File: config.mk
export PLATFORM = ihp-sg13g2
export DESIGN_NAME = wb_irq_ctrl_flat
export DESIGN_NICKNAME = d
export VERILOG_FILES = /design/src/rtl/irq_pkg.sv /design/src/rtl/wb_bus_t.sv /design/src/rtl/irq_src_cell.sv /design/src/rtl/wb_irq_ctrl.sv /design/src/flat_wrapper.sv
export SDC_FILE = /design/constraint.sdc
export NUM_CORES = 1
export LEC_CHECK = 0
export ABC_CLOCK_PERIOD_IN_PS = 3600
export BUFFER_PORTS_ARGS = -buffer_cell sg13g2_buf_2
export CAP_MARGIN = 20
export CORE_MARGIN = 18
export CORE_UTILIZATION = 50
export DETAILED_ROUTE_END_ITERATION = 10
export GPL_TIMING_DRIVEN = 0
export PLACE_DENSITY_LB_ADDON = 0.15
export SLEW_MARGIN = 30
export SYNTH_ARGS = -nofsm -noshare
export SYNTH_HDL_FRONTEND = slang
export SYNTH_SLANG_ARGS = --single-unit
File: constraint.sdc
create_clock -name clk -period 3.6 [get_ports clk]
set_clock_uncertainty 0.1 [all_clocks]
set_input_delay 0.18 -clock clk [delete_from_list [all_inputs] [get_ports clk]]
set_output_delay 0.18 -clock clk [all_outputs]
set_load 0.02 [all_outputs]
File: src/rtl/irq_pkg.sv
`default_nettype none
// ============================================================================
//  Module      : irq_pkg
//  Description : Shared constants and helpers for the Wishbone interrupt
//                controller (register map, source limits, id width).
//  Revision    : 1.0 - initial release
// ============================================================================
package irq_pkg;

    localparam int MAX_SRC = 31;
    localparam int ID_W    = 5;

    // Word offsets decoded from adr[4:2]
    localparam logic [2:0] ADR_PENDING   = 3'd0;
    localparam logic [2:0] ADR_ENABLE    = 3'd1;
    localparam logic [2:0] ADR_MODE      = 3'd2;
    localparam logic [2:0] ADR_CLAIM     = 3'd3;
    localparam logic [2:0] ADR_INSERVICE = 3'd4;

    // Id (index+1) of the lowest set bit; 0 when no bit is set
    function automatic logic [ID_W-1:0] lowest_id(input logic [MAX_SRC-1:0] vec);
        logic [ID_W-1:0] id;
        id = '0;
        for (int i = MAX_SRC - 1; i >= 0; i--) begin
            if (vec[i]) begin
                id = ID_W'(i + 1);
            end
        end
        return id;
    endfunction

endpackage
`default_nettype wire

File: src/rtl/wb_bus_t.sv
`default_nettype none
// ============================================================================
//  Module      : wb_bus_t
//  Description : Classic Wishbone register-access bundle with a request tag
//                that the slave echoes back alongside ack/err.
//  Revision    : 1.0 - initial release
// ============================================================================
interface wb_bus_t #(
    parameter int TAGSIZE = 1
);
    logic               cyc;
    logic               stb;
    logic               we;
    logic [31:0]        adr;
    logic [31:0]        dat_w;
    logic [31:0]        dat_r;
    logic               ack;
    logic               err;
    logic [TAGSIZE-1:0] tag;
    logic [TAGSIZE-1:0] tag_r;

    modport master (output cyc, stb, we, adr, dat_w, tag,
                    input  dat_r, ack, err, tag_r);
    modport slave  (input  cyc, stb, we, adr, dat_w, tag,
                    output dat_r, ack, err, tag_r);
endinterface
`default_nettype wire

File: src/rtl/irq_src_cell.sv
`default_nettype none
// ============================================================================
//  Module      : irq_src_cell
//  Description : One interrupt source: 2-flop synchroniser, rising-edge
//                detect, edge-pending flop and in-service flop.
//  Revision    : 1.0 - initial release
// ============================================================================
module irq_src_cell (
    input  logic clk,
    input  logic rst_i,
    input  logic i_src,
    input  logic i_mode,
    input  logic i_w1c,
    input  logic i_claim,
    input  logic i_complete,
    output logic o_pending,
    output logic o_inservice
);

    logic       r_sync1;
    logic       r_sync2;
    logic       r_prev;
    logic [2:0] r_vld;
    logic       r_edge_pend;
    logic       r_inservice;
    logic       w_rise;

    // Synchroniser, one-cycle history, and a fill marker so that reset
    // values in the chain are never mistaken for a real 0->1 transition
    always_ff @(posedge clk or posedge rst_i) begin
        if (rst_i) begin
            r_sync1 <= 1'b0;
            r_sync2 <= 1'b0;
            r_prev  <= 1'b0;
            r_vld   <= 3'b000;
        end else begin
            r_sync1 <= i_src;
            r_sync2 <= r_sync1;
            r_prev  <= r_sync2;
            r_vld   <= {r_vld[1:0], 1'b1};
        end
    end

    assign w_rise = r_sync2 & ~r_prev & r_vld[2];

    // Edge pending: a new rise beats a simultaneous W1C or claim
    always_ff @(posedge clk or posedge rst_i) begin
        if (rst_i) begin
            r_edge_pend <= 1'b0;
        end else if (!i_mode) begin
            r_edge_pend <= 1'b0;
        end else begin
            r_edge_pend <= w_rise | (r_edge_pend & ~(i_w1c | i_claim));
        end
    end

    // In service from claim until complete
    always_ff @(posedge clk or posedge rst_i) begin
        if (rst_i) begin
            r_inservice <= 1'b0;
        end else begin
            r_inservice <= i_claim | (r_inservice & ~i_complete);
        end
    end

    // Level mode follows the delayed level so both modes share the same latency
    assign o_pending   = i_mode ? r_edge_pend : r_prev;
    assign o_inservice = r_inservice;

endmodule
`default_nettype wire

File: src/rtl/wb_irq_ctrl.sv
`default_nettype none
// ============================================================================
//  Module      : wb_irq_ctrl
//  Description : Wishbone-mapped interrupt controller with per-source
//                level/edge mode, enable, claim/complete and fixed priority
//                (lowest index wins).
//  Revision    : 1.0 - initial release
// ============================================================================
module wb_irq_ctrl
    import irq_pkg::*;
#(
    parameter int N_SRC   = 8,
    parameter int TAGSIZE = 1
) (
    input  logic             clk,
    input  logic             rst_i,
    input  logic [N_SRC-1:0] src_i,
    wb_bus_t.slave           wb_bus,
    output logic             irq_o,
    output logic [ID_W-1:0]  irq_id_o
);

    logic [N_SRC-1:0]   r_enable;
    logic [N_SRC-1:0]   r_mode;
    logic               r_ack;
    logic               r_err;
    logic [31:0]        r_rdata;
    logic [TAGSIZE-1:0] r_tag;

    logic [N_SRC-1:0]   w_pending;
    logic [N_SRC-1:0]   w_inservice;
    logic [N_SRC-1:0]   w_claimable;
    logic [N_SRC-1:0]   w_w1c;
    logic [N_SRC-1:0]   w_claim;
    logic [N_SRC-1:0]   w_complete;
    logic [ID_W-1:0]    w_next_id;
    logic [31:0]        w_rdata;
    logic [2:0]         w_off;
    logic               w_req;
    logic               w_wr;
    logic               w_rd;
    logic               w_unmapped;
    logic               w_unused_adr;

    assign w_req        = wb_bus.cyc & wb_bus.stb & ~r_ack & ~r_err;
    assign w_off        = wb_bus.adr[4:2];
    assign w_unmapped   = (w_off > ADR_INSERVICE);
    assign w_wr         = w_req & wb_bus.we & ~w_unmapped;
    assign w_rd         = w_req & ~wb_bus.we & ~w_unmapped;
    assign w_unused_adr = ^{wb_bus.adr[31:5], wb_bus.adr[1:0]};

    assign w_claimable  = w_pending & r_enable & ~w_inservice;
    assign w_next_id    = lowest_id(MAX_SRC'(w_claimable));

    for (genvar i = 0; i < N_SRC; i++) begin : g_src
        irq_src_cell u_cell (
            .clk        (clk),
            .rst_i      (rst_i),
            .i_src      (src_i[i]),
            .i_mode     (r_mode[i]),
            .i_w1c      (w_w1c[i]),
            .i_claim    (w_claim[i]),
            .i_complete (w_complete[i]),
            .o_pending  (w_pending[i]),
            .o_inservice(w_inservice[i])
        );
    end

    // Per-source strobes from the current bus access; a claim takes the
    // source that is claimable right now so back-to-back claims never repeat
    always_comb begin
        w_w1c      = '0;
        w_claim    = '0;
        w_complete = '0;
        if (w_wr && (w_off == ADR_PENDING)) begin
            w_w1c = wb_bus.dat_w[N_SRC-1:0];
        end
        for (int i = 0; i < N_SRC; i++) begin
            if (w_rd && (w_off == ADR_CLAIM) && (w_next_id == ID_W'(i + 1))) begin
                w_claim[i] = 1'b1;
            end
            if (w_wr && (w_off == ADR_CLAIM) && (wb_bus.dat_w == 32'(i + 1)) && w_inservice[i]) begin
                w_complete[i] = 1'b1;
            end
        end
    end

    // Read data mux; bits at and above N_SRC read as zero
    always_comb begin
        w_rdata = '0;
        case (w_off)
            ADR_PENDING:   w_rdata[N_SRC-1:0] = w_pending;
            ADR_ENABLE:    w_rdata[N_SRC-1:0] = r_enable;
            ADR_MODE:      w_rdata[N_SRC-1:0] = r_mode;
            ADR_CLAIM:     w_rdata[ID_W-1:0]  = w_next_id;
            ADR_INSERVICE: w_rdata[N_SRC-1:0] = w_inservice;
            default:       w_rdata            = '0;
        endcase
    end

    // ENABLE and MODE registers
    always_ff @(posedge clk or posedge rst_i) begin
        if (rst_i) begin
            r_enable <= '0;
            r_mode   <= '0;
        end else begin
            if (w_wr && (w_off == ADR_ENABLE)) begin
                r_enable <= wb_bus.dat_w[N_SRC-1:0];
            end
            if (w_wr && (w_off == ADR_MODE)) begin
                r_mode <= wb_bus.dat_w[N_SRC-1:0];
            end
        end
    end

    // Single-cycle ack/err response with registered data and echoed tag
    always_ff @(posedge clk or posedge rst_i) begin
        if (rst_i) begin
            r_ack   <= 1'b0;
            r_err   <= 1'b0;
            r_rdata <= '0;
            r_tag   <= '0;
        end else begin
            r_ack <= w_req & ~w_unmapped;
            r_err <= w_req & w_unmapped;
            if (w_req) begin
                r_rdata <= w_unmapped ? 32'd0 : w_rdata;
                r_tag   <= wb_bus.tag;
            end
        end
    end

    // Registered interrupt request and highest-priority id
    always_ff @(posedge clk or posedge rst_i) begin
        if (rst_i) begin
            irq_o    <= 1'b0;
            irq_id_o <= '0;
        end else begin
            irq_o    <= |w_claimable;
            irq_id_o <= w_next_id;
        end
    end

    assign wb_bus.ack   = r_ack;
    assign wb_bus.err   = r_err;
    assign wb_bus.dat_r = r_rdata;
    assign wb_bus.tag_r = r_tag;

endmodule
`default_nettype wire
File: src/flat_wrapper.sv
// flat-port wrapper written by rule: the top's interface ports become plain ports
module wb_irq_ctrl_flat import irq_pkg::*;
#(
    parameter int N_SRC   = 8,
    parameter int TAGSIZE = 1
)
  (clk, rst_i, src_i, irq_o, irq_id_o, wb_bus_cyc, wb_bus_stb, wb_bus_we, wb_bus_adr, wb_bus_dat_w, wb_bus_tag, wb_bus_dat_r, wb_bus_ack, wb_bus_err, wb_bus_tag_r);
  wb_bus_t #(.TAGSIZE(TAGSIZE)) wb_bus_i ();
  input  logic clk;
  input  logic rst_i;
  input  logic [N_SRC-1:0] src_i;
  output logic irq_o;
  output logic [ID_W-1:0] irq_id_o;
  input wire logic [$bits(wb_bus_i.cyc)-1:0] wb_bus_cyc;
  input wire logic [$bits(wb_bus_i.stb)-1:0] wb_bus_stb;
  input wire logic [$bits(wb_bus_i.we)-1:0] wb_bus_we;
  input wire logic [$bits(wb_bus_i.adr)-1:0] wb_bus_adr;
  input wire logic [$bits(wb_bus_i.dat_w)-1:0] wb_bus_dat_w;
  input wire logic [$bits(wb_bus_i.tag)-1:0] wb_bus_tag;
  output wire logic [$bits(wb_bus_i.dat_r)-1:0] wb_bus_dat_r;
  output wire logic [$bits(wb_bus_i.ack)-1:0] wb_bus_ack;
  output wire logic [$bits(wb_bus_i.err)-1:0] wb_bus_err;
  output wire logic [$bits(wb_bus_i.tag_r)-1:0] wb_bus_tag_r;
  assign wb_bus_i.cyc = wb_bus_cyc;
  assign wb_bus_i.stb = wb_bus_stb;
  assign wb_bus_i.we = wb_bus_we;
  assign wb_bus_i.adr = wb_bus_adr;
  assign wb_bus_i.dat_w = wb_bus_dat_w;
  assign wb_bus_i.tag = wb_bus_tag;
  assign wb_bus_dat_r = wb_bus_i.dat_r;
  assign wb_bus_ack = wb_bus_i.ack;
  assign wb_bus_err = wb_bus_i.err;
  assign wb_bus_tag_r = wb_bus_i.tag_r;
  wb_irq_ctrl #(.N_SRC(N_SRC), .TAGSIZE(TAGSIZE)) u_core (.clk(clk), .rst_i(rst_i), .src_i(src_i), .wb_bus(wb_bus_i), .irq_o(irq_o), .irq_id_o(irq_id_o));
endmodule
==> impl_metrics.env, run 1 <==
export IMPL_multiInputGateArea_um2=2380
export IMPL_grt_max_degree=17
export IMPL_avgSynthCellArea_um2=18.0
export IMPL_core_um2=12400
export IMPL_finalNetCount=576
export IMPL_setup_viol=0
export IMPL_gp_congestion=0.503
export IMPL_fin_crit_sh=0.470
export IMPL_start_util=0.519
export IMPL_cp_slowest_cell="nand4_1"
export IMPL_synth_warnings=1
export IMPL_finalSetupTns_ns=0
export IMPL_antenna_found_initial=0
export IMPL_cts_setup_buffers=0
export IMPL_outcome="complete, but fails checks"
export IMPL_slew_violations=0
export IMPL_slew_headroom=0.808
export IMPL_ios=119
export IMPL_fmax_mhz=591
export IMPL_crit_required_ns=3.71
export IMPL_cts_buffer_depth=2
export IMPL_powerDensity_nw_per_um2=262
export IMPL_violations="fanout limit"
export IMPL_post_place_ws_ns=1.79
export IMPL_grt_usage=0.0858
export IMPL_ff_latch_area_um2=3670
export IMPL_yosys_register_bits=75
export IMPL_cts_reportedPaths_clkPinSlew_ns=0.03
export IMPL_mostFrequentLayoutCells="dfrbpq_1 (75), buf_2 (65), buf_1 (50), o21ai_1 (37), nand2_1 (30)"
export IMPL_grt_first_pass_wirelength_mm=20.9
export IMPL_dieArea_um2=22300
export IMPL_tritoncts="done"
export IMPL_worst_pin_slew_ns=0.482
export IMPL_drive_gt1_frac=0.170
export IMPL_overflow=0
export IMPL_cts_buffers_inserted=17
export IMPL_hold_viol_final=0
export IMPL_drt_iter0_markers=202
export IMPL_path_class="reg2reg"
export IMPL_yosys_top_cells_area="dfrbpq_1 (57%), mux2_1 (7.3%), o21ai_1 (5.2%)"
export IMPL_die_x_um=149
export IMPL_cts_root_buf="buf_4"
export IMPL_cts_sinks=75
export IMPL_mostFrequentLayoutCell="dfrbpq_1"
export IMPL_rsz0062_at_grt="no"
export IMPL_num_rows=29
export IMPL_max_stage_delay_ns=0.36
export IMPL_cts_resized_gates=0
export IMPL_ys_seq_area_frac=0.572
export IMPL_grt_pass1_vias=3167
export IMPL_synth_top_cell_area_share=0.572
export IMPL_critPathLaunchType="flop"
export IMPL_final_util=0.647
export IMPL_layout_setup_ws_ns=1.91
export IMPL_drt_pass1_iterations=5
export IMPL_htree_levels=4
export IMPL_insertion_delay_ns=0.33
export IMPL_post_route_min_period_ns=1.69
export IMPL_port_buffer_count=63
export IMPL_synthCells=356
export IMPL_crit_buf_inv=2
export IMPL_synth_distinct_cells=28
export IMPL_netlist_area_um2=6420
export IMPL_yosys_area_top_type="dfrbpq_1"
export IMPL_worstPathMaxFanout=8
export IMPL_p_leak_nw=321
export IMPL_vdd_drop_max_uv=2860
export IMPL_nFillCells=630
export IMPL_post_dp_hpwl_mm=10.4
export IMPL_crit_family="simple AND/OR/NAND/NOR gates"
export IMPL_routedWlPerCell_um=26.8
export IMPL_arrival_ns=1.80
export IMPL_drv_cap=0
export IMPL_worstSetupEndpointType="flop"
export IMPL_dieHeight_um=149
export IMPL_drc_errors=0
export IMPL_area_delta_synth_final_pct=24.6
export IMPL_ant_nets=0
export IMPL_cp_cell_sequence="nor2_1, nand4_1, nor4_1, buf_2, buf_1, mux2_1"
export IMPL_hold_path_class="in2reg"
export IMPL_wl_mm=13.4
export IMPL_drv_fanout=1
export IMPL_via_count=3025
export IMPL_antennaDiodeCount=0
export IMPL_n_tap_cell=0
export IMPL_viasPerCell=6.04
## path summary, 6_finish.rpt
kind	from	to	slack [ns]	cells past startpoint
worst max-delay path	u_core.wb_bus.err	u_core.r_mode[4]	1.91	6
worst min-delay path	wb_bus_we	u_core.g_src[0].u_cell.o_inservice	0.07	4
worst max register to register	u_core.wb_bus.err	u_core.r_mode[4]	1.91	6
worst min register to register	u_core.g_src[1].u_cell.r_sync1	u_core.g_src[1].u_cell.r_sync2	0.09	0
max in group asynchronous	rst_i	u_core.irq_id_o[1]	2.62	5
min in group asynchronous	rst_i	u_core.r_mode[1]	0.21	3
## state kept, by name, summed over array words and instances (netlist names), 3 cells and up
register and count:
u_core.wb_bus.dat_r 8, u_core.g_src.u_cell.r_sync1 8, u_core.g_src.u_cell.r_prev 8, u_core.g_src.u_cell.r_sync2 8, u_core.irq_id_o 4, u_core.g_src.u_cell.r_edge_pend 8
u_core.g_src.u_cell.r_vld 3, u_core.r_mode 8, u_core.g_src.u_cell.o_inservice 8, u_core.r_enable 8
## area by class of cell
type,instances,area share
clock inverter,5,0.00340
sequential,75,0.459
tie,26,0.0236
inverter,16,0.0109
clock buffer,17,0.0490
buffer,34,0.0333
multi-input combinational,229,0.297
timing repair buffer,99,0.123
## where the power goes
group	switching [mW]	total (mW)	internal (mW)
Combinational	0.137	0.262	0.125
Sequential	0.0412	1.28	1.24
Clock	0.214	0.553	0.338
## stage by stage
step	power (mW)	instance area [um2]	hold WS [ns]	instances
floorplan	1.45	6600	0.0836	380
global placement	1.53	7170	0.0840	443
CTS	2.11	8000	0.0627	501
global route	2.18	8000	0.0625	501
finish	2.10	8000	0.0714	501
detailed placement	1.54	7310	0.0850	462
## synth_stat cells
library cell  count
nor4_2            2
nand4_1           7
or4_1             2
and2_1            3
a21o_1            2
or2_1             2
tiehi             1
inv_1            16
o21ai_1          37
a22oi_1          11
and4_1            1
a221oi_1          3
nor4_1           14
nand2_1          30
buf_8             1
nor3_1            5
mux2_1           26
buf_2             2
nand2b_1         19
nand3b_1          7
nor2_1           19
nor2b_1          15
a21oi_1          13
dfrbpq_1         75
tielo             1
buf_1            31
nand3_1           9
or3_1             2
## routing by layer
layer | up-vias | global-route usage | wire length (um)
Metal1 | 1546 | - | -
Metal2 | 1385 | 0.212 | 6670
Metal3 | 90 | 0.138 | 6120
Metal4 | 4 | 0.00125 | 614
Metal5 | - | 0 | 7
## worst register-to-register path, stage by stage, from the launching register on
cell and delay (ns):
dfrbpq_1 0.19, nor2_1 0.09, nand4_1 0.36, nor4_1 0.18, buf_2 0.15, buf_1 0.27, mux2_1 0.23
## timing repair
action / in CTS / in global routing
endpoints found under the setup margin: 0 / 0
hold buffers: 17 / 0
endpoints found under the hold margin: 24 / 0
## logic make-up after synthesis
kind of cell / count (synthesis) / share of synthesized area
buf+inv: 50 / 0.0551
flops: 75 / 0.572
other cells: 2 / 0.00226
mux: 26 / 0.0735
compound gates: 66 / 0.0999
simple gates: 137 / 0.197
(Power assumes the default switching activity.)
==> inputs of run 2 (changes only) <==
Settings changed: ABC_CLOCK_PERIOD_IN_PS 3600 to 1600.
Clock period 3.6 ns to 1.6 ns, I/O delays scaled along.
==> run 2 against run 1 <==
Against the previous run: the flow still finishes with violations (fanout limit); utilization rose by 0.66 points; sequential share of layout area fell by 0.46 points; register-to-register slack got worse by 1.8 ns; combinational power rose by 130%; non-clock buffer count rose by 7; setup slack got worse by 1.8 ns; clock-buffer cell count did not move; via count fell by 1.7%; routed wire length fell by 0.45%; cell area rose by 1.0%; first-iteration DRC count fell by 5.0%; critical path depth rose by 2; largest cell class unchanged.
==> impl_metrics.env, run 2 (same netlist as run 1, synthesis figures left out) <==
export IMPL_slew_violations=0
export IMPL_num_rows=29
export IMPL_finalInstanceArea_um2=8080
export IMPL_drv_fanout=1
export IMPL_violations="fanout limit"
export IMPL_mostFrequentLayoutCell="dfrbpq_1"
export IMPL_insertion_delay_ns=0.34
export IMPL_wl_mm=13.3
export IMPL_via_count=2974
export IMPL_die_x_um=149
export IMPL_post_dp_hpwl_mm=10.4
export IMPL_drt_iter0_markers=192
export IMPL_core_um2=12400
export IMPL_antennaDiodeCount=0
export IMPL_drc_errors=0
export IMPL_grt_usage=0.0853
export IMPL_path_class="reg2reg"
export IMPL_outcome="complete, but fails checks"
export IMPL_hold_path_class="in2async"
export IMPL_worstPathMaxFanout=4
export IMPL_ant_nets=0
export IMPL_grt_first_pass_wirelength_mm=20.8
export IMPL_port_buffer_count=63
export IMPL_cts_root_buf="buf_4"
export IMPL_cts_buffer_depth=2
export IMPL_drt_pass1_iterations=4
export IMPL_hold_ws_ns=0.0201
export IMPL_ios=119
export IMPL_crit_start="u_core.wb_bus.err"
export IMPL_gp_congestion=0.508
export IMPL_worst_pin_slew_ns=0.344
export IMPL_powerDensity_nw_per_um2=583
export IMPL_wl_metal4_um=431
export IMPL_mostFrequentLayoutCells="dfrbpq_1 (75), buf_2 (67), buf_1 (52), o21ai_1 (37), nand2_1 (30)"
export IMPL_htree_levels=4
export IMPL_crit_required_ns=1.72
export IMPL_overflow=0
export IMPL_cts_reportedPaths_clkPinSlew_ns=0.03
export IMPL_cts_sinks=75
export IMPL_setup_viol=0
export IMPL_nFillCells=599
export IMPL_n_tap_cell=0
export IMPL_cts_buffers_inserted=17
export IMPL_p_int_mw=3.84
export IMPL_r2r_slack_ns=0.14
export IMPL_grt_pass1_vias=3203
export IMPL_slew_headroom=0.863
export IMPL_combPwrFrac=0.126
export IMPL_p_seq_frac=0.611
export IMPL_p_sw_mw=0.881
export IMPL_finalNetCount=583
export IMPL_rsz0062_at_grt="no"
export IMPL_drv_cap=0
export IMPL_drive_gt1_frac=0.175
export IMPL_timing_rr_start="u_core.wb_bus.err"
export IMPL_power_mw=4.72
export IMPL_wl_metal2_mm=6.85
export IMPL_critPathLaunchType="flop"
export IMPL_vdd_drop_max_uv=7910
export IMPL_post_route_min_period_ns=1.46
export IMPL_dieArea_um2=22300
export IMPL_power_switching_share=0.187
export IMPL_wl_metal3_mm=6.07
export IMPL_fin_crit_sh=0.911
export IMPL_area_delta_synth_final_pct=25.9
export IMPL_power_share_clock=0.263
export IMPL_antenna_found_initial=0
export IMPL_arrival_ns=1.57
export IMPL_viasPerCell=5.85
export IMPL_routedWlPerCell_um=26.3
export IMPL_start_util=0.519
export IMPL_dieHeight_um=149
export IMPL_tritoncts="done"
export IMPL_hold_viol_final=0
export IMPL_worstSetupEndpointType="flop"
export IMPL_placed_cell_area_um2=7310
export IMPL_grt_max_degree=17
export IMPL_p_leak_nw=322
export IMPL_finalSetupTns_ns=0
export IMPL_fmax_mhz=686
## run 2: cell count changes in the layout (fill, tap and decap cells not counted), sizes merged
cell         delta
buf             +5
dlygate4sd3     +2
## run 2: critical path: stages (launching register included)
cell and delay (ns):
dfrbpq_1 0.18, nor2_1 0.09, nand4_1 0.16, buf_1 0.17
nor4_1 0.22, nand3_1 0.14, buf_4 0.11, o21ai_1 0.11
nand2b_1 0.07
## run 2: repair_timing
action	in CTS	in global routing
endpoints found under the hold margin	40	0
gates resized for setup	0	1
hold buffers	19	0
pin swaps	2	1
endpoints found under the setup margin	15	3
setup buffers	4	1
## run 2: path summary, 6_finish.rpt
check,to,cells past startpoint
max,u_core.g_src[4].u_cell.o_inservice,8
min,u_core.r_mode[5],3
max reg2reg,u_core.g_src[4].u_cell.o_inservice,8
min reg2reg,u_core.g_src[0].u_cell.r_sync2,0
max in group asynchronous,u_core.r_mode[3],5
min in group clk,u_core.r_mode[1],6
## run 2: power by group through the flow
stage | sequential (mW) | combinational (mW) | clock [mW]
floorplan | 2.93 | 0.323 | 0
global route | 2.90 | 0.651 | 1.35
detailed placement | 2.91 | 0.560 | 0
global placement | 2.90 | 0.538 | 0
finish | 2.88 | 0.593 | 1.24
CTS | 2.88 | 0.589 | 1.26
## run 2: layout make-up
type / count / area, um2 / area share
clock buffers: 17 / 392 / 0.0485
repair buffers: 106 / 1070 / 0.132
tie cells: 26 / 189 / 0.0233
clock inverters: 5 / 27.2 / 0.00337
flip-flops and latches: 75 / 3670 / 0.454
plain buffers: 34 / 267 / 0.0330
inverters: 16 / 88.9 / 0.0110
multi-input cells: 229 / 2380 / 0.294
## run 2: metrics by stage
stage	util	worst slack, ns	std cells
floorplan	-	0.330	380
global placement	0.580	-0.0922	443
detailed placement	0.591	-0.156	462
CTS	0.653	0.133	507
global route	0.654	0.0233	508
finish	0.654	0.142	508
## run 2: routing by layer
metal   vias to the layer above  track usage  share of wire
Metal1                     1557            -              -
Metal2                     1355        0.213           0.51
Metal3                       62        0.134           0.45
Metal4                        0      0.00354          0.032
Metal5                        -            0              0
==> inputs of run 3 (changes only) <==
Settings changed: ABC_CLOCK_PERIOD_IN_PS 1600 to default, GPL_TIMING_DRIVEN 0 to 1.
Clock period 1.6 ns to 1.8 ns, I/O delays scaled along.
==> run 3 against run 2 <==
Against the previous run: the flow still finishes with violations (fanout limit); sequential cell count is the same; cell area shrank 3.3%; utilization fell by 2.2 points; sequential power shrank 11%; sequential share of layout area grew 1.6 points; routed wire length is 4.8% lower; first-iteration DRC count decreased by 36%; power fell by 11%; clock power decreased by 9.7%; cell count is 6.5% lower; critical path depth decreased by 1; critical endpoint is now u_core.g_src[6].u_cell.o_inservice; largest cell class unchanged; highest routed layer unchanged.
==> impl_metrics.env, run 3 (same netlist as run 1, synthesis figures left out) <==
export IMPL_cp_cell_sequence="nor2_1, nand4_1, buf_1, nor4_1, nand3_1, o21ai_1, nand2b_1"
export IMPL_wl_metal2_mm=6.57
export IMPL_ios=119
export IMPL_fin_crit_sh=0.797
export IMPL_outcome="complete, but fails checks"
export IMPL_critPathLaunchType="flop"
export IMPL_worstSetupEndpointType="flop"
export IMPL_drc_errors=0
export IMPL_routedWlPerCell_um=26.8
export IMPL_p_leak_nw=332
export IMPL_finalInstanceArea_um2=7820
export IMPL_via_count=2876
export IMPL_insertion_delay_ns=0.34
export IMPL_drv_cap=0
export IMPL_post_place_ws_ns=0.385
export IMPL_mostFrequentLayoutCell="dfrbpq_1"
export IMPL_mostFrequentLayoutCells="dfrbpq_1 (75), buf_2 (65), o21ai_1 (37), nand2_1 (30), mux2_1 (26)"
export IMPL_grt_usage=0.0801
export IMPL_ff_latch_area_um2=3670
export IMPL_cp_slowest_cell="nand3_1"
export IMPL_crit_required_ns=1.91
export IMPL_dieArea_um2=22300
export IMPL_grt_pass1_vias=3030
export IMPL_cts_sinks=75
export IMPL_antenna_found_initial=0
export IMPL_core_um2=12400
export IMPL_worst_pin_slew_ns=0.316
export IMPL_area_delta_synth_final_pct=21.7
export IMPL_post_route_min_period_ns=1.43
export IMPL_overflow=0
export IMPL_dieHeight_um=149
export IMPL_rsz0062_at_grt="no"
export IMPL_power_mw=4.19
export IMPL_slew_headroom=0.874
export IMPL_drt_pass1_iterations=4
export IMPL_gp_congestion=0.503
export IMPL_vdd_drop_max_uv=8350
export IMPL_wl_metal3_mm=5.82
export IMPL_worstPathMaxFanout=5
export IMPL_grt_max_degree=17
export IMPL_n_tap_cell=0
export IMPL_layout_setup_ws_ns=0.366
export IMPL_wl_metal4_um=318
export IMPL_path_class="reg2reg"
export IMPL_cts_reportedPaths_clkPinSlew_ns=0.03
export IMPL_viasPerCell=6.05
export IMPL_finalNonFillerCells=475
export IMPL_cts_buffers_inserted=17
export IMPL_drt_iter0_markers=122
export IMPL_slew_violations=0
export IMPL_arrival_ns=1.55
export IMPL_tritoncts="done"
export IMPL_hold_ws_ns=0.0222
export IMPL_post_dp_hpwl_mm=9.80
export IMPL_max_stage_delay_ns=0.22
export IMPL_drive_gt1_frac=0.177
export IMPL_num_rows=29
export IMPL_setup_viol=0
export IMPL_port_buffer_count=64
export IMPL_placed_cell_area_um2=7090
export IMPL_htree_levels=4
export IMPL_die_x_um=149
export IMPL_fmax_mhz=697
export IMPL_violations="fanout limit"
export IMPL_powerDensity_nw_per_um2=536
export IMPL_hold_viol_final=0
export IMPL_final_util=0.632
export IMPL_crit_buf_inv=1
export IMPL_grt_first_pass_wirelength_mm=19.6
export IMPL_multiInputGateArea_um2=2380
export IMPL_wl_mm=12.7
export IMPL_finalSetupTns_ns=0
export IMPL_crit_family="simple AND/OR/NAND/NOR gates"
export IMPL_cts_buffer_depth=2
export IMPL_start_util=0.519
export IMPL_antennaDiodeCount=0
export IMPL_nFillCells=633
export IMPL_finalNetCount=550
export IMPL_ant_nets=0
export IMPL_hold_path_class="in2reg"
export IMPL_cts_root_buf="buf_4"
export IMPL_drv_fanout=1
export IMPL_dpl_cell_count=434
run 3: changes by cell type in the layout (fill, tap and decap cells not counted), sizes merged:
cell / delta
buf: -33
run 3: repair_timing:
item,CTS,global route
setup buffers,0,0
hold buffers,18,1
gates resized for setup,0,0
hold endpoints to repair,38,3
run 3: tightest hold or removal path: stages:
cell,delay [ns]
buf_2,0.06
nand2_1,0.07
nand2b_1,0.14
nor2_1,0.06
run 3: power breakdown:
part / total [mW] / internal, mW / switching, mW
Combinational: 0.506 / 0.240 / 0.266
Sequential: 2.56 / 2.48 / 0.0804
Clock: 1.12 / 0.678 / 0.442
run 3: worst paths after layout:
| kind | startpoint | to | slack [ns] | depth (start not counted) |
|---|---|---|---|---|
| worst max register to register | u_core.wb_bus.err | u_core.g_src[6].u_cell.o_inservice | 0.37 | 7 |
| worst min register to register | u_core.g_src[6].u_cell.r_sync1 | u_core.g_src[6].u_cell.r_sync2 | 0.09 | 0 |
| min in group asynchronous | rst_i | u_core.g_src[1].u_cell.r_sync2 | 0.39 | 3 |
| max in group asynchronous | rst_i | u_core.g_src[7].u_cell.o_inservice | 0.64 | 5 |
| worst max-delay path | u_core.wb_bus.err | u_core.g_src[6].u_cell.o_inservice | 0.37 | 7 |
| worst min-delay path | wb_bus_cyc | u_core.wb_bus.err | 0.02 | 4 |
run 3: routing by layer:
metal,global-route usage,part of all wire
Metal2,0.201,0.52
Metal3,0.128,0.46
Metal4,0,0.025
Metal5,0,0
run 3: layout make-up:
type                       count  area share
multi-input combinational    229       0.305
sequential                    75       0.470
clock inverter                 5     0.00348
clock buffer                  17      0.0501
inverter                      16      0.0111
tie                           26      0.0241
timing repair buffer         107       0.136
